File: config.mk
export PLATFORM = asap7
export DESIGN_NAME = exec_unit
export DESIGN_NICKNAME = d
export VERILOG_FILES = /design/src/rtl/exec_unit.sv
export SDC_FILE = /design/constraint.sdc
export NUM_CORES = 1
export LEC_CHECK = 0
export BUFFER_PORTS_ARGS = -buffer_cell BUFx2_ASAP7_75t_R
export CORE_ASPECT_RATIO = 0.75
export CORE_MARGIN = 1.2
export CORE_UTILIZATION = 50
export CORNER = TC
export DETAILED_ROUTE_END_ITERATION = 12
export HOLD_SLACK_MARGIN = 8.0
export PLACE_DENSITY = 0.71
export SLEW_MARGIN = 30
export SYNTH_ARGS = -nofsm -noshare
export SYNTH_HDL_FRONTEND = slang
export SYNTH_SLANG_ARGS = --single-unit
File: constraint.sdc
# times in ps, capacitances in fF
create_clock -name clk -period 760 [get_ports clk]
set_clock_uncertainty 10 [all_clocks]
set_input_delay 190 -clock clk [delete_from_list [all_inputs] [get_ports clk]]
set_output_delay 190 -clock clk [all_outputs]
set_load 2 [all_outputs]
File: src/rtl/exec_unit.sv
// exec_unit -- execute/writeback stage between the regfile read ports and
// its write port.
//
// Build option: define EXEC_MUL_EN to include the iterative shift-add
// multiplier (op 10). Without it, op 10 is reported as illegal, busy is
// tied low and in_ready is tied high.
//
// Ports:
//   clk, rst_n          clock (rising edge), asynchronous active-low reset
//   in_valid/in_ready   issue handshake; accept = in_valid & in_ready
//   op                  0 ADD 1 SUB 2 AND 3 OR 4 XOR 5 SLL 6 SRL 7 SRA
//                       8 SLT 9 SLTU 10 MUL, 11-15 illegal
//   rd_in, a, b         destination address and operands (rv1/rv2)
//   we, rd, wb_data     regfile write-back triple (we is a 1-cycle pulse)
//   busy                multiply in progress
//   illegal             1-cycle pulse after an illegal op is accepted
module exec_unit #(
  parameter int XLEN = 32,
  parameter int AW   = 5,
  parameter int SHW  = 5
) (
  input  logic            clk,
  input  logic            rst_n,
  input  logic            in_valid,
  output logic            in_ready,
  input  logic [3:0]      op,
  input  logic [AW-1:0]   rd_in,
  input  logic [XLEN-1:0] a,
  input  logic [XLEN-1:0] b,
  output logic            we,
  output logic [AW-1:0]   rd,
  output logic [XLEN-1:0] wb_data,
  output logic            busy,
  output logic            illegal
);

  typedef enum logic [3:0] {
    OP_ADD  = 4'd0,
    OP_SUB  = 4'd1,
    OP_AND  = 4'd2,
    OP_OR   = 4'd3,
    OP_XOR  = 4'd4,
    OP_SLL  = 4'd5,
    OP_SRL  = 4'd6,
    OP_SRA  = 4'd7,
    OP_SLT  = 4'd8,
    OP_SLTU = 4'd9,
    OP_MUL  = 4'd10
  } op_e;

  logic [SHW-1:0]  shamt;
  logic [XLEN-1:0] alu_res;
  logic            alu_legal;
  logic            accept;
  logic            mul_op;
  logic            mul_start;

  assign shamt = b[SHW-1:0];

  // Single-cycle ALU; op 10 falls into the default arm and is handled by
  // the multiplier (or reported illegal when the multiplier is absent).
  always_comb begin
    alu_res   = '0;
    alu_legal = 1'b1;
    case (op)
      OP_ADD:  alu_res = a + b;
      OP_SUB:  alu_res = a - b;
      OP_AND:  alu_res = a & b;
      OP_OR:   alu_res = a | b;
      OP_XOR:  alu_res = a ^ b;
      OP_SLL:  alu_res = a << shamt;
      OP_SRL:  alu_res = a >> shamt;
      OP_SRA:  alu_res = $signed(a) >>> shamt;
      OP_SLT:  alu_res = {{(XLEN-1){1'b0}}, $signed(a) < $signed(b)};
      OP_SLTU: alu_res = {{(XLEN-1){1'b0}}, a < b};
      default: alu_legal = 1'b0;
    endcase
  end

  assign mul_start = accept && mul_op;

`ifdef EXEC_MUL_EN
  typedef enum logic {
    S_IDLE,
    S_MUL
  } state_e;

  state_e          state_q, state_d;
  logic [SHW-1:0]  cnt_q;
  logic [XLEN-1:0] acc_q, ma_q, mb_q, acc_next;
  logic [AW-1:0]   mrd_q;
  logic            mul_last;

  assign mul_op   = (op == OP_MUL);
  assign accept   = in_valid && in_ready;
  assign mul_last = (state_q == S_MUL) && (cnt_q == SHW'(XLEN-1));

  // ma_q is shifted left and mb_q right once per step, so ma_q always
  // equals a << cnt and mb_q[0] is bit cnt of the original b.
  assign acc_next = acc_q + (mb_q[0] ? ma_q : '0);

  always_comb begin
    state_d  = state_q;
    in_ready = 1'b1;
    busy     = 1'b0;
    case (state_q)
      S_IDLE: begin
        if (mul_start) state_d = S_MUL;
      end
      S_MUL: begin
        in_ready = 1'b0;
        busy     = 1'b1;
        if (mul_last) state_d = S_IDLE;
      end
      default: state_d = S_IDLE;
    endcase
  end

  always_ff @(posedge clk or negedge rst_n) begin
    if (!rst_n) begin
      state_q <= S_IDLE;
      cnt_q   <= '0;
      acc_q   <= '0;
      ma_q    <= '0;
      mb_q    <= '0;
      mrd_q   <= '0;
    end else begin
      state_q <= state_d;
      if (mul_start) begin
        cnt_q <= '0;
        acc_q <= '0;
        ma_q  <= a;
        mb_q  <= b;
        mrd_q <= rd_in;
      end else if (state_q == S_MUL) begin
        cnt_q <= cnt_q + SHW'(1);
        acc_q <= acc_next;
        ma_q  <= ma_q << 1;
        mb_q  <= mb_q >> 1;
      end
    end
  end
`else
  assign mul_op   = 1'b0;
  assign in_ready = 1'b1;
  assign busy     = 1'b0;
  assign accept   = in_valid;
`endif

  // Write-back registers; we and illegal default low so each is a pulse.
  always_ff @(posedge clk or negedge rst_n) begin
    if (!rst_n) begin
      we      <= 1'b0;
      rd      <= '0;
      wb_data <= '0;
      illegal <= 1'b0;
    end else begin
      we      <= 1'b0;
      illegal <= 1'b0;
      if (accept) begin
        if (alu_legal) begin
          we      <= (rd_in != '0);
          rd      <= rd_in;
          wb_data <= alu_res;
        end else if (!mul_start) begin
          illegal <= 1'b1;
        end
      end
`ifdef EXEC_MUL_EN
      if (mul_last) begin
        we      <= (mrd_q != '0);
        rd      <= mrd_q;
        wb_data <= acc_next;
      end
`endif
    end
  end

endmodule

File: asap7_excerpts/config.mk
# Some lines of asap7/config.mk
# The design's config.mk overrides what is set with ?=.
export DONT_USE_CELLS          = *x1p*_ASAP7* *xp*_ASAP7*
export DONT_USE_CELLS          += SDF* ICG*
export IO_PLACER_H             ?= M4
export IO_PLACER_V             ?= M5
export PLACE_DENSITY ?= 0.60
export MIN_ROUTING_LAYER       ?= M2
export MIN_CLK_ROUTING_LAYER   ?= M4
export MAX_ROUTING_LAYER       ?= M7
File: asap7_excerpts/tech.lef
# Some lines of asap7/lef/asap7_tech_1x_201209.lef
LAYER M1
  TYPE ROUTING ;
  DIRECTION VERTICAL ;
  PITCH 0.036 ;
  WIDTH 0.018 ;
END M1
LAYER M2
  TYPE ROUTING ;
  DIRECTION HORIZONTAL ;
  WIDTH 0.018 ;
  PITCH 0.045 0.036 ;
END M2
LAYER M3
  TYPE ROUTING ;
  DIRECTION VERTICAL ;
  PITCH 0.036 ;
  WIDTH 0.018 ;
END M3
LAYER M4
  TYPE ROUTING ;
  DIRECTION HORIZONTAL ;
  PITCH 0.048 ;
  WIDTH 0.024 ;
END M4
LAYER M5
  TYPE ROUTING ;
  DIRECTION VERTICAL ;
  PITCH 0.048 ;
  WIDTH 0.024 ;
END M5
LAYER M6
  TYPE ROUTING ;
  DIRECTION HORIZONTAL ;
  PITCH 0.064 ;
  WIDTH 0.032 ;
END M6
LAYER M7
  TYPE ROUTING ;
  DIRECTION VERTICAL ;
  PITCH 0.064 ;
  WIDTH 0.032 ;
  TYPE ROUTING ;
  DIRECTION VERTICAL ;
END M7
# Some lines of asap7/lef/asap7sc7p5t_28_R_1x_220121a.lef
SITE asap7sc7p5t
  CLASS CORE ;
  SIZE 0.054 BY 0.270 ;
END asap7sc7p5t
File: asap7_excerpts/setRC.tcl
# Some lines of asap7/setRC.tcl
# Resistance in kohm and capacitance in fF, per um of wire. Final timing uses extracted values instead.
set_layer_rc -layer M2 -resistance 4.62311E-02 -capacitance 1.84542E-01
set_layer_rc -layer M3 -resistance 3.63251E-02 -capacitance 1.53955E-01
set_layer_rc -layer M4 -resistance 2.03083E-02 -capacitance 1.89434E-01
set_layer_rc -layer M5 -resistance 1.93005E-02 -capacitance 1.71593E-01
set_layer_rc -layer M6 -resistance 1.18619E-02 -capacitance 1.76146E-01
set_layer_rc -layer M7 -resistance 1.25311E-02 -capacitance 1.47030E-01
set_wire_rc -signal -resistance 3.23151E-02 -capacitance 1.73323E-01
set_wire_rc -clock -resistance 5.13971E-02 -capacitance 1.44549E-01
File: asap7_excerpts/cells.lib
/* Parts of the Liberty data used for synthesis and timing (excerpt, values as in the source).
   Cells: for some kinds of gate, the type with the most instances after synthesis (run 1). It also
   covers part of the worst setup path after layout (run 1). Some of that path's arcs have their
   delay table, in full. Where several tables fit an arc's edges, the slowest sets its delay; tables
   that set no delay on this path are left out. Units and nominal conditions, the same in each file,
   are given once. Other cells, attributes and tables are omitted. */
/* asap7/lib/NLDM/asap7sc7p5t_AO_RVT_TT_nldm_211120.lib.gz */
library (asap7sc7p5t_AO_RVT_TT_nldm_211120) {
  delay_model : table_lookup;
  capacitive_load_unit (1,ff);
  leakage_power_unit : "1pW";
  time_unit : "1ps";
  voltage_unit : "1V";
  input_threshold_pct_fall : 50;
  input_threshold_pct_rise : 50;
  nom_temperature : 25;
  nom_voltage : 0.7;
  output_threshold_pct_fall : 50;
  output_threshold_pct_rise : 50;
  slew_lower_threshold_pct_fall : 10;
  slew_lower_threshold_pct_rise : 10;
  slew_upper_threshold_pct_fall : 90;
  slew_upper_threshold_pct_rise : 90;
  operating_conditions (PVT_0P7V_25C) {
    process : 1;
    temperature : 25;
    voltage : 0.7;
  }
  lu_table_template (delay_template_7x7_x1) {
    variable_1 : input_net_transition;
    variable_2 : total_output_net_capacitance;
  }
  cell (AO21x1_ASAP7_75t_R) {
    area : 0.08748;
    leakage_power () {
      value : 121.333;
    }
    pin (Y) {
      direction : output;
      function : "(A1 * A2) + (B)";
    }
    pin (A1) {
      direction : input;
      capacitance : 0.556025;
    }
    pin (A2) {
      direction : input;
      capacitance : 0.57002;
    }
    pin (B) {
      direction : input;
      capacitance : 0.570737;
    }
  }
  cell (AO221x2_ASAP7_75t_R) {
    area : 0.16038;
    pin (Y) {
      direction : output;
      function : "(A1 * A2) + (B1 * B2) + (C)";
      timing () {
        related_pin : "B2";
        timing_sense : positive_unate;
        timing_type : combinational;
        when : "(A1 * !A2 * B1 * !C)";
        cell_rise (delay_template_7x7_x1) {
          index_1 ("5, 10, 20, 40, 80, 160, 320");
          index_2 ("1.44, 2.88, 5.76, 11.52, 23.04, 46.08, 92.16");
          values ( \
            "28.0148, 32.2617, 39.2722, 51.5937, 74.7891, 120.487, 211.598", \
            "29.165, 33.4181, 40.4315, 52.7428, 75.9417, 121.64, 212.747", \
            "31.3372, 35.5726, 42.5885, 54.8946, 78.1047, 123.807, 214.921", \
            "35.8207, 40.0598, 47.0963, 59.4248, 82.6372, 128.341, 219.457", \
            "42.9165, 47.3447, 54.5251, 67.0167, 90.2777, 135.991, 227.111", \
            "53.3461, 57.9865, 65.4399, 78.0981, 101.507, 147.335, 238.444", \
            "67.6659, 72.7881, 80.7139, 93.7493, 117.325, 163.17, 254.537" \
          );
        }
      }
    }
    pin (A1) {
      direction : input;
      capacitance : 0.47135;
    }
    pin (A2) {
      direction : input;
      capacitance : 0.437134;
    }
    pin (B1) {
      direction : input;
      capacitance : 0.517559;
    }
    pin (B2) {
      direction : input;
      capacitance : 0.484716;
    }
    pin (C) {
      direction : input;
      capacitance : 0.481283;
    }
  }
}
/* asap7/lib/NLDM/asap7sc7p5t_INVBUF_RVT_TT_nldm_220122.lib.gz */
library (asap7sc7p5t_INVBUF_RVT_TT_nldm_211120) {
  lu_table_template (delay_template_7x7_x1) {
    variable_1 : input_net_transition;
    variable_2 : total_output_net_capacitance;
  }
  cell (INVx1_ASAP7_75t_R) {
    area : 0.04374;
    leakage_power () {
      value : 51.1588;
    }
    pin (Y) {
      direction : output;
      function : "!A";
      timing () {
        related_pin : "A";
        timing_sense : negative_unate;
        timing_type : combinational;
        cell_rise (delay_template_7x7_x1) {
          index_1 ("5, 10, 20, 40, 80, 160, 320");
          index_2 ("0.72, 1.44, 2.88, 5.76, 11.52, 23.04, 46.08");
          values ( \
            "6.90715, 9.84125, 15.5755, 26.9756, 49.6911, 95.0852, 185.841", \
            "8.69936, 11.6159, 17.3129, 28.738, 51.4415, 96.774, 187.526", \
            "11.5932, 15.2686, 21.1646, 32.4575, 55.0418, 100.506, 191.151", \
            "15.6899, 20.6986, 28.2361, 39.9619, 62.513, 107.798, 198.791", \
            "21.0838, 28.1233, 38.7407, 54.3196, 77.9532, 123.03, 213.516", \
            "28.5652, 38.3047, 53.061, 74.7708, 106.1, 154.007, 243.749", \
            "38.8422, 52.0426, 72.259, 102.852, 146.785, 210.057, 305.864" \
          );
        }
      }
    }
    pin (A) {
      direction : input;
      capacitance : 0.619928;
    }
  }
}
/* asap7/lib/NLDM/asap7sc7p5t_SIMPLE_RVT_TT_nldm_211120.lib.gz */
library (asap7sc7p5t_SIMPLE_RVT_TT_nldm_211120) {
  cell (AND2x2_ASAP7_75t_R) {
    area : 0.08748;
    leakage_power () {
      value : 149.786;
    }
    pin (Y) {
      direction : output;
      function : "(A * B)";
    }
    pin (A) {
      direction : input;
      capacitance : 0.483326;
    }
    pin (B) {
      direction : input;
      capacitance : 0.526322;
    }
  }
}
* Cells and area after synthesis (run 1), for the excerpt's cell types *
cells by type
  cell type         count  area of all instances (µm²)
  AO21x1            217    18.983
  AND2x2            147    12.860
  INVx1             145    6.342
  AO221x2           2      0.321
  other types (43)  1069   128.479
  all cells         1580   166.985

* Slew, load and delay along the final worst setup path (run 1) *
With extracted wires. A load is pins plus wire; the timer also models wire resistance, so a delay can differ from the table's value at that load.

launch
  kind = input-to-reg
  input arrival = 190.0 ps

arcs
  cell type  pins       edge in and out  input wire delay (ps)  slew at the input (ps)  fanout  load (fF)  cell delay (ps)  output arrival (ps)
  BUFx2      A to Y     fall to fall     0.0                    0.1                     8       5.56       24.5             214.6
  INVx1      A to Y     fall to rise     0.4                    24.1                    3       2.15       19.4             234.4
  AO31x2     B to Y     rise to rise     0.1                    24.8                    2       1.15       28.6             263.1
  AO22x1     A2 to Y    rise to rise     0.1                    12.2                    3       3.39       35.5             298.6
  AND4x1     B to Y     rise to rise     0.7                    36.0                    1       0.64       34.3             333.6
  AO221x2    B2 to Y    rise to rise     0.1                    14.0                    3       3.18       34.9             368.5
  AOI221x1   B1 to Y    rise to fall     0.3                    22.9                    5       4.39       39.5             408.4
  OA21x2     A1 to Y    fall to fall     1.1                    69.0                    3       3.72       42.3             451.8
  OA21x2     A1 to Y    fall to fall     0.7                    21.2                    2       2.61       30.6             483.1
  MAJx2      C to Y     fall to fall     0.5                    15.7                    1       1.09       29.5             513.1
  MAJx2      C to Y     fall to fall     0.1                    11.3                    1       1.62       29.5             542.6
  FAx1       CI to CON  fall to rise     0.1                    13.0                    1       1.41       26.6             569.3
  NOR2x1     B to Y     rise to fall     0.1                    46.7                    1       0.84       16.8             586.2
  OR3x1      C to Y     fall to fall     0.1                    19.3                    1       0.52       30.0             616.3
  AO32x1     B1 to Y    fall to fall     0.0                    10.9                    1       0.85       30.4             646.7
  INVx1      A to Y     fall to rise     0.1                    14.6                    1       0.61       9.5              656.3
  AND4x1     D to Y     rise to rise     0.0                    10.0                    1       0.50       29.2             685.6
  OA211x2    C to Y     rise to rise     0.0                    13.2                    1       1.22       28.2             713.9
  AOI22x1    B2 to Y    rise to fall     0.1                    16.4                    1       0.78       13.1             727.1

at the end point
  arrival time = 727.1 ps
  required time = 801.2 ps
  path slack = 74.1 ps

==> results of run 1 <==
## sequential cells by signal, summed over array words and instances, names as in the netlist
name	count
wb_data	32
rd	5
illegal	1
we	1
## layout make-up
type | count | area (µm²) | area share
Sequential cell | 39 | 14.8 | 0.0848
Tap cell | 116 | 3.38 | 0.0194
Timing Repair Buffer | 143 | 11.8 | 0.0677
Inverter | 148 | 6.55 | 0.0376
Clock inverter | 1 | 0.0729 | 0.000418
Tie cell | 41 | 1.79 | 0.0103
Clock buffer | 7 | 0.889 | 0.00510
Multi-Input combinational cell | 1252 | 135 | 0.775
## metal layers
layer	part of all wire	vias to the layer above	wire length, µm	track usage
M3	0.43	1594	2270	0.258
M6	0.00076	2	4	0
M4	0.20	168	1040	0.0608
M5	0.033	6	175	0.0268
M1	-	5682	-	-
M2	0.34	8595	1770	0.343
M7	0.00038	-	2	0
## critical path, delay by kind of cell
family | cells | cell delay, ps
AO/OA/AOI/OAI | 9 | 283
adder cells (fa/ha/maj) | 3 | 86
buffers and inverters | 3 | 53
AND/OR/NAND/NOR | 4 | 110
## layout by cell type, fill, tap and decap left out, types with 40 or more instances in the layout
cell type	instances
BUFx2	113
TIEHIx1	40
OA21x2	141
OR3x1	68
AO21x1	217
NOR2x1	62
OA211x2	94
MAJx2	61
AND2x2	147
NAND2x1	90
INVx1	144
XNOR2x2	49
## how the worst min path moves through the flow
stage / startpoint / end
after floorplan: wb_data[24] / wb_data[24]
after global placement: wb_data[19] / wb_data[19]
after detailed placement: wb_data[19] / wb_data[19]
after CTS: wb_data[25] / wb_data[25]
after global routing: wb_data[19] / wb_data[19]
final: wb_data[19] / wb_data[19]
## cells by family after synthesis
| kind of cell | Yosys count |
|---|---|
| buffers and inverters | 287 |
| AOI/OAI and AO/OA | 644 |
| xor gates and xnor gates | 75 |
| DFF | 39 |
| adders and majority gates | 64 |
| and+or+nand+nor | 469 |
| other | 2 |
## power by group through the flow
| stage | Clock, µW | Combinational [µW] | Sequential, µW |
|---|---|---|---|
| floorplan | 0 | 249 | 71.5 |
| global placement | 0 | 295 | 72.3 |
| detailed placement | 0 | 297 | 72.5 |
| CTS | 45.5 | 298 | 70.9 |
| global route | 47.6 | 313 | 71.4 |
| finish | 45.5 | 304 | 70.8 |
## metrics by stage
stage,area (µm²),util,cells
after floorplan,169,-,1619
after global placement,172,0.524,1736
after detailed placement,172,0.524,1736
after CTS,173,0.527,1744
after global routing,174,0.530,1747
final,174,0.530,1747
==> flow_summary.ini, run 1 <==
[run_status]
outcome = complete, no violations

[synth]
synthTopCellsByCount = AO21x1 (217), AND2x2 (147), INVx1 (145)
postSynthAreaPerCell_um2 = 0.106
syn_area_um2 = 167
synth.most_common_cell = AO21x1
yosys.area_share.simple = 0.251
yosys.area.top_type_share = 0.114
yosys.area_share.adder = 0.0516
synthTopCellsByArea = AO21x1 (11%), DFFASRHQNx1 (8.9%), OA21x2 (8.6%), AND2x2 (7.7%), OA211x2 (6.6%)
ys_seq_area_frac = 0.0885
async_flop_share = 1.00
yosys_warnings = 1
synth_flop_cell = DFFASRHQNx1
synth_comb_area_leader = compound AO/OA/AOI/OAI gates
synth_top_area_cell = AO21x1
synthCells = 1580
yosys.area_share.xor_xnor = 0.0725
synth_compound_area_frac = 0.434
yosysUniqueCellTypes = 47
synth-seq-cells = 39

[critical_path]
endpoint_kind = flip-flop
cp-endpoint = wb_data[0]
crit_required_ps = 801
reg2reg_slack_ps = 583
worstPathCellList = BUFx2, INVx1, AO31x2, AO22x1, AND4x1, AO221x2, AOI221x1, OA21x2, OA21x2, MAJx2, MAJx2, FAx1, NOR2x1, OR3x1, AO32x1, INVx1, AND4x1, OA211x2, AOI22x1
start_kind = input pin
cp_data_arrival_time_ps = 727
reg2reg_to = wb_data[29]
r2r_start = wb_data[29]
critPathMaxFanout = 8
cp_slowest_stage_delay_ps = 42
crit_type = input pin to flip-flop
crit_slowest_cell = OA21x2
ff2ff_path_depth = 4
crit_path_start = b[6]

[detailed_routing]
wirelength_um = 5260
wire_per_inst_um = 3.01
antenna_left = 0
drc = 0
num_vias = 16000
first_iter_violations = 508
drt_pass1_iterations = 4
viasPerCell = 9.19

[grt]
gr-total-overflow = 0
grt_pass1_wl_um = 7590
first_global_vias = 13500
grt_util_all_layers = 0.141
grt_max_degree = 126

[cells_and_area]
nets = 1709
area_growth_pct = 4.37
fillerInstances = 1824
drive_gt1_frac = 0.448
diodes = 0

[cts]
clk_latency_ps = 59
clockBufferDepth = 2
cts_hold_buf = 0
clk_pin_slew_ps = 25
cts_root_buf = BUFx4
ctsHtreeMaxLevel = 2
cts_setup_buffers = 0
cts_tree = built
cts_resized = 0
cts_sinks = 39
numCtsBuffers = 5

[floorplan]
start_util = 0.508
rows = 58
coreArea_um2 = 329
floorplan.die.width_um = 23.5
pin_count = 117
die-height_um = 18.2
dieArea_um2 = 428

[place]
dp_slack_ps = 22.6
io_buffer_count = 114
dpl.hpwl_um = 4160
place.gp.congestion = 0.668

[sta]
min_period_ps = 686
worstMarginPinSlew_ps = 253
max_freq_mhz = 1460
fin_crit_sh = 0.903
report.final.slew_viol_count = 0
fin_ws_ps = 74.1
finalSetupViolCount = 0
finalHoldViolCount = 0
tns_ps = 0
whs_ps = 46.2
relSlewSlack = 0.211
rsz0062_at_grt = no

[min_path]
hold_depth = 1
min_path_type = flip-flop to flip-flop

[pwr]
intPower_uw = 230
pwr-share-clk = 0.108
max-vdd-ir-drop_v = 0.00115
p_per_area_nw_per_um2 = 2410
comb_power_share = 0.723
power_uw = 420
p_sw_frac = 0.451
switching_power_uw = 190
power_leakage_uw = 0.132
power.share.sequential = 0.169

[job]
cap_viol_max_count = 0
No activity file was read; power rests on OpenSTA's default activity.
==> inputs of run 2 (changes only) <==
--- a/config.mk
+++ b/config.mk
@@ -10,6 +10,7 @@
 export CORE_MARGIN = 1.2
 export CORE_UTILIZATION = 50
 export CORNER = TC
+export CTS_BUF_LIST = BUFx4_ASAP7_75t_R BUFx8_ASAP7_75t_R
 export DETAILED_ROUTE_END_ITERATION = 12
 export HOLD_SLACK_MARGIN = 8.0
 export PLACE_DENSITY = 0.71
==> run 2 against run 1 <==
- sequential share of layout area about the same
- sequential cell count did not move
- critical path depth stayed put
- design area hardly changed
- cell count unchanged
- count of clock-buffer cells in the layout down 1
- power is 1.3% lower
- setup slack better by 0.38 ps
- critical endpoint unchanged
- non-clock buffer count is the same
==> flow_summary.ini, run 2 (same netlist as run 1, synthesis figures left out) <==
[cts]
ctsHtreeMaxLevel = 2
clockBufferDepth = 2
cts_root_buf = BUFx4
cts_resized = 0
cts_setup_buffers = 0
cts_sinks = 39
clk_latency_ps = 59
numCtsBuffers = 5
clk_pin_slew_ps = 29
cts_tree = built
cts_hold_buf = 0

[critical_path]
crit_required_ps = 801
reg2reg_to = wb_data[29]
crit_path_start = b[6]
cp-endpoint = wb_data[0]
reg2reg_slack_ps = 584
r2r_start = wb_data[29]
ff2ff_path_depth = 4
worstPathCellList = BUFx2, INVx1, AO31x2, AO22x1, AND4x1, AO221x2, AOI221x1, OA21x2, OA21x2, MAJx2, MAJx2, FAx1, NOR2x1, OR3x1, AO32x1, INVx1, AND4x1, OA211x2, AOI22x1
path_delay_family = compound AO/OA/AOI/OAI gates
cp_num_cells = 19
crit_slowest_cell = OA21x2
cp_data_arrival_time_ps = 727
start_kind = input pin
critPathMaxFanout = 8
cp_slowest_stage_delay_ps = 42
crit_type = input pin to flip-flop
cp_num_buf_inv = 3
endpoint_kind = flip-flop

[cells_and_area]
finish.utilization = 0.529
largest_reg_flops = 32
area_growth_pct = 4.28
fillerInstances = 1823
largestRegisters = wb_data x32, rd x5
top_register = wb_data
nets = 1709
final_common_cell = AO21x1
final_cell_mix = AO21x1 (217), AND2x2 (147), INVx1 (144)
drive_gt1_frac = 0.448
diodes = 0

[grt]
grt_pass1_wl_um = 7590
first_global_vias = 13500
grt_util_all_layers = 0.141
grt_max_degree = 126
gr-total-overflow = 0

[detailed_routing]
dr_wl_m3_um = 2280
num_vias = 16000
dr_wl_m4_um = 1060
first_iter_violations = 483
wirelength_um = 5260
viasPerCell = 9.15
antenna_left = 0
wire_per_inst_um = 3.01
m2_length_um = 1730
drc = 0
drt_pass1_iterations = 4

[pwr]
max-vdd-ir-drop_v = 0.00115
p_per_area_nw_per_um2 = 2380
power_leakage_uw = 0.132

[min_path]
min_path_type = flip-flop to flip-flop

[place]
dp_slack_ps = 22.6
dpl.hpwl_um = 4160
place.gp.congestion = 0.668
io_buffer_count = 114

[sta]
fin_ws_ps = 74.4
tns_ps = 0
max_freq_mhz = 1460
finalSetupViolCount = 0
min_period_ps = 686
fin_crit_sh = 0.902
report.final.slew_viol_count = 0
worstMarginPinSlew_ps = 242
relSlewSlack = 0.244
finalHoldViolCount = 0
rsz0062_at_grt = no

[floorplan]
dieArea_um2 = 428
start_util = 0.508
die-height_um = 18.2
floorplan.die.width_um = 23.5
coreArea_um2 = 329
pin_count = 117
rows = 58

[job]
cap_viol_max_count = 0

[run_status]
outcome = complete, no violations
## run 2: cell count changes in the layout (fill, tap and decap cells not counted), sizes merged
cell and change:
INV +1, BUF -1
## run 2: worst register-to-register path: stages (launching register included)
cell and delay [ps]:
DFFASRHQNx1 60, INVx1 15, AO21x1 23, AND4x1 32, AO221x1 22
## run 2: final cells by class
| type | instances | area [µm²] | area share |
|---|---|---|---|
| clock buffers | 6 | 0.685 | 0.00394 |
| clock inverters | 2 | 0.131 | 0.000754 |
| inverters | 148 | 6.55 | 0.0376 |
| multi-input cells | 1252 | 135 | 0.775 |
| flip-flops and latches | 39 | 14.8 | 0.0849 |
| well taps | 116 | 3.38 | 0.0194 |
| tie cells | 41 | 1.79 | 0.0103 |
| repair buffers | 143 | 11.8 | 0.0677 |
## run 2: layer usage
metal | track usage | up-vias | share of wire
M4 | 0.0608 | 185 | 0.20
M6 | 0 | 0 | 0.0015
M2 | 0.343 | 8529 | 0.33
M5 | 0.0268 | 10 | 0.032
M3 | 0.258 | 1574 | 0.43
M7 | 0 | - | 0
M1 | - | 5682 | -
## run 2: where the power goes
part | leakage [µW] | switching (µW) | total, µW | internal, µW
clock | 0.000964 | 23.1 | 40.4 | 17.2
sequential | 0.00708 | 5.23 | 70.8 | 65.6
combinational | 0.124 | 161 | 303 | 142
## run 2: how the worst min path moves through the flow
stage | from | to | slack [ps] | cells after the start
2_1_floorplan | wb_data[24] | wb_data[24] | 45 | 1
6_report | wb_data[10] | wb_data[10] | 46 | 1
3_3_place_gp | wb_data[19] | wb_data[19] | 47 | 1
3_5_place_dp | wb_data[19] | wb_data[19] | 47 | 1
5_1_grt | wb_data[19] | wb_data[19] | 48 | 1
4_1_cts | wb_data[25] | wb_data[25] | 47 | 1
## run 2: per-stage QoR
| step | cell area [µm²] | hold WS, ps | power [µW] | instances |
|---|---|---|---|---|
| after detailed placement | 172 | 47.3 | 369 | 1736 |
| after floorplan | 169 | 45.2 | 320 | 1619 |
| after global routing | 174 | 47.6 | 427 | 1747 |
| final | 174 | 46.2 | 415 | 1747 |
| after global placement | 172 | 46.9 | 367 | 1736 |
| after CTS | 173 | 46.6 | 409 | 1744 |
==> inputs of run 3 (changes only) <==
--- a/config.mk
+++ b/config.mk
@@ -5,6 +5,7 @@
 export SDC_FILE = /design/constraint.sdc
 export NUM_CORES = 1
 export LEC_CHECK = 0
+export ABC_AREA = 1
 export BUFFER_PORTS_ARGS = -buffer_cell BUFx2_ASAP7_75t_R
 export CORE_ASPECT_RATIO = 0.75
 export CORE_MARGIN = 1.2
@@ -13,7 +14,7 @@
 export CTS_BUF_LIST = BUFx4_ASAP7_75t_R BUFx8_ASAP7_75t_R
 export DETAILED_ROUTE_END_ITERATION = 12
 export HOLD_SLACK_MARGIN = 8.0
-export PLACE_DENSITY = 0.71
+export PLACE_DENSITY = 0.7
 export SLEW_MARGIN = 30
 export SYNTH_ARGS = -nofsm -noshare
 export SYNTH_HDL_FRONTEND = slang
==> run 3 against run 2 <==
- sequential cell count stayed put
- first-iteration DRC count fell by 17%
- wire length increased by 30%
- utilization is 0.70 points lower
- non-clock buffer count is 11 lower
- critical path type unchanged
- critical endpoint unchanged
- largest cell class unchanged
==> flow_summary.ini, run 3 <==
[synth]
synth.most_common_cell = NAND2x1
ys_seq_area_frac = 0.0706
synthTopCellsByArea = AOI21x1 (16%), NAND2x1 (13%), OAI21x1 (12%), NOR2x1 (8.7%), DFFASRHQNx1 (7.1%)
synthTopCellsByCount = NAND2x1 (320), AOI21x1 (294), OAI21x1 (223)
syn_area_um2 = 209
synth_top_area_cell = AOI21x1
synthCells = 2006
async_flop_share = 1.00
synth_flop_cell = DFFASRHQNx1
yosys.area.top_type_share = 0.164
yosys_warnings = 1
synth-seq-cells = 39
postSynthAreaPerCell_um2 = 0.104
yosysUniqueCellTypes = 48

[cells_and_area]
largest_reg_flops = 32
seq_area_um2 = 14.8
final_common_cell = NAND2x1
fillerInstances = 2304
final_cell_mix = NAND2x1 (320), AOI21x1 (294), OAI21x1 (223)
multi_input_area_um2 = 173
nets = 2153
area_growth_pct = 3.06
diodes = 0
largestRegisters = wb_data x32, rd x5
drive_gt1_frac = 0.228
top_register = wb_data

[critical_path]
ff2ff_path_depth = 2
cp_data_arrival_time_ps = 616
cp_slowest_stage_delay_ps = 60
cp_num_buf_inv = 2
cp_num_cells = 17
crit_slowest_cell = XNOR2x2
critPathMaxFanout = 9
crit_required_ps = 794
crit_type = input pin to flip-flop
worstPathCellList = BUFx2, XNOR2x2, AND2x4, NAND2x1, NOR2x1, NAND2x1, AOI21x1, NOR2x1, OR3x1, AND2x2, FAx1, INVx1, AND3x1, AO221x1, OR3x1, NOR3x1, AOI21x1
start_kind = input pin
path_delay_family = simple AND/OR/NAND/NOR gates
endpoint_kind = flip-flop

[sta]
relSlewSlack = 0.300
finalSetupViolCount = 0
rsz0062_at_grt = no
report.final.slew_viol_count = 0
whs_ps = 60.1
finalHoldViolCount = 0
fin_crit_sh = 0.766
max_freq_mhz = 1720
worstMarginPinSlew_ps = 224
tns_ps = 0
min_period_ps = 582

[cts]
cts_setup_buffers = 0
cts_root_buf = BUFx8
cts_resized = 0
clk_latency_ps = 50
cts_hold_buf = 0
numCtsBuffers = 5
clk_pin_slew_ps = 17
clockBufferDepth = 2
ctsHtreeMaxLevel = 2
cts_sinks = 39
cts_tree = built

[place]
io_buffer_count = 114
place.gp.congestion = 0.716
dpl.hpwl_um = 5820

[floorplan]
pin_count = 117
rows = 65
die-height_um = 20.1
floorplan.die.width_um = 26.0
start_util = 0.507
coreArea_um2 = 413
dieArea_um2 = 524

[detailed_routing]
drc = 0
wirelength_um = 6840
num_vias = 18600
dr_wl_m3_um = 2920
first_iter_violations = 401
m2_length_um = 2330
viasPerCell = 8.45
wire_per_inst_um = 3.10
drt_pass1_iterations = 6
dr_wl_m4_um = 1390
antenna_left = 0

[min_path]
min_path_type = flip-flop to flip-flop
hold_depth = 2

[grt]
grt_max_degree = 76
first_global_vias = 15800
grt_util_all_layers = 0.153
grt_pass1_wl_um = 9730
gr-total-overflow = 0

[pwr]
p_per_area_nw_per_um2 = 2180
power_leakage_uw = 0.157
max-vdd-ir-drop_v = 0.00103

[run_status]
outcome = complete, no violations

[job]
cap_viol_max_count = 0
-- run 3: changes by cell type in the layout (fill, tap and decap cells not counted), sizes merged, moves of 28 or more --
cell   previous run  this run
AOI21            29       294
NAND2            90       353
OAI21            30       223
NOR2             62       229
AO21            217       119
OA211            94         4
INV             150       235
OA21            141        60
MAJ              61         7
AND2            147        95
OR3              68        28
AO221            40         4
XNOR2            54        26
-- run 3: logic make-up after synthesis --
group                    Yosys count  synth area share
XOR/XNOR                          67            0.0514
AO/OA/AOI/OAI                    736             0.396
adder cells (fa/ha/maj)           10           0.00731
buffers and inverters            342             0.103
other                              2          0.000418
AND/OR/NAND/NOR                  810             0.371
flip-flops                        39            0.0706
-- run 3: through the flow --
step,utilization,cells,cell area [µm²],worst slack (ps),total power [µW]
2_1_floorplan,-,2045,211,189,356
3_3_place_gp,0.518,2195,214,141,412
3_5_place_dp,0.518,2195,214,136,414
4_1_cts,0.521,2203,215,189,463
5_1_grt,0.522,2205,216,172,483
6_report,0.522,2205,216,178,470
-- run 3: power by group --
part / switching, µW / internal [µW] / total, µW
Combinational: 230 / 120 / 350
Sequential: 6.86 / 63.2 / 70.1
Clock: 25.2 / 24.2 / 49.4
-- run 3: routing by layer --
metal | GRT usage | vias to the layer above
M7 | 0 | -
M6 | 0 | 2
M5 | 0.0269 | 11
M4 | 0.0885 | 157
M3 | 0.270 | 1831
M2 | 0.365 | 9952
M1 | - | 6680
-- run 3: worst reg2reg max path, stage by stage, from the launching register on --
cell	delay [ps]
DFFASRHQNx1	80
AND2x2	36
AOI21x1	13
-- run 3: area by class of cell --
class                      count  area share
multi-input combinational   1623       0.801
sequential                    39      0.0685
inverter                     232      0.0498
timing repair buffer         132      0.0497
tap                          130      0.0176
tie                           41     0.00831
clock buffer                   5     0.00405
clock inverter                 3     0.00108
-- run 3: path summary, 6_finish.rpt --
check                      startpoint           to  slack (ps)
max                             a[25]   wb_data[0]         178
min                             rd[4]        rd[4]          60
max reg2reg                wb_data[9]   wb_data[9]         606
min reg2reg                     rd[4]        rd[4]          60
max in group asynchronous       rst_n  wb_data[12]         532
min in group asynchronous       rst_n        rd[2]         161
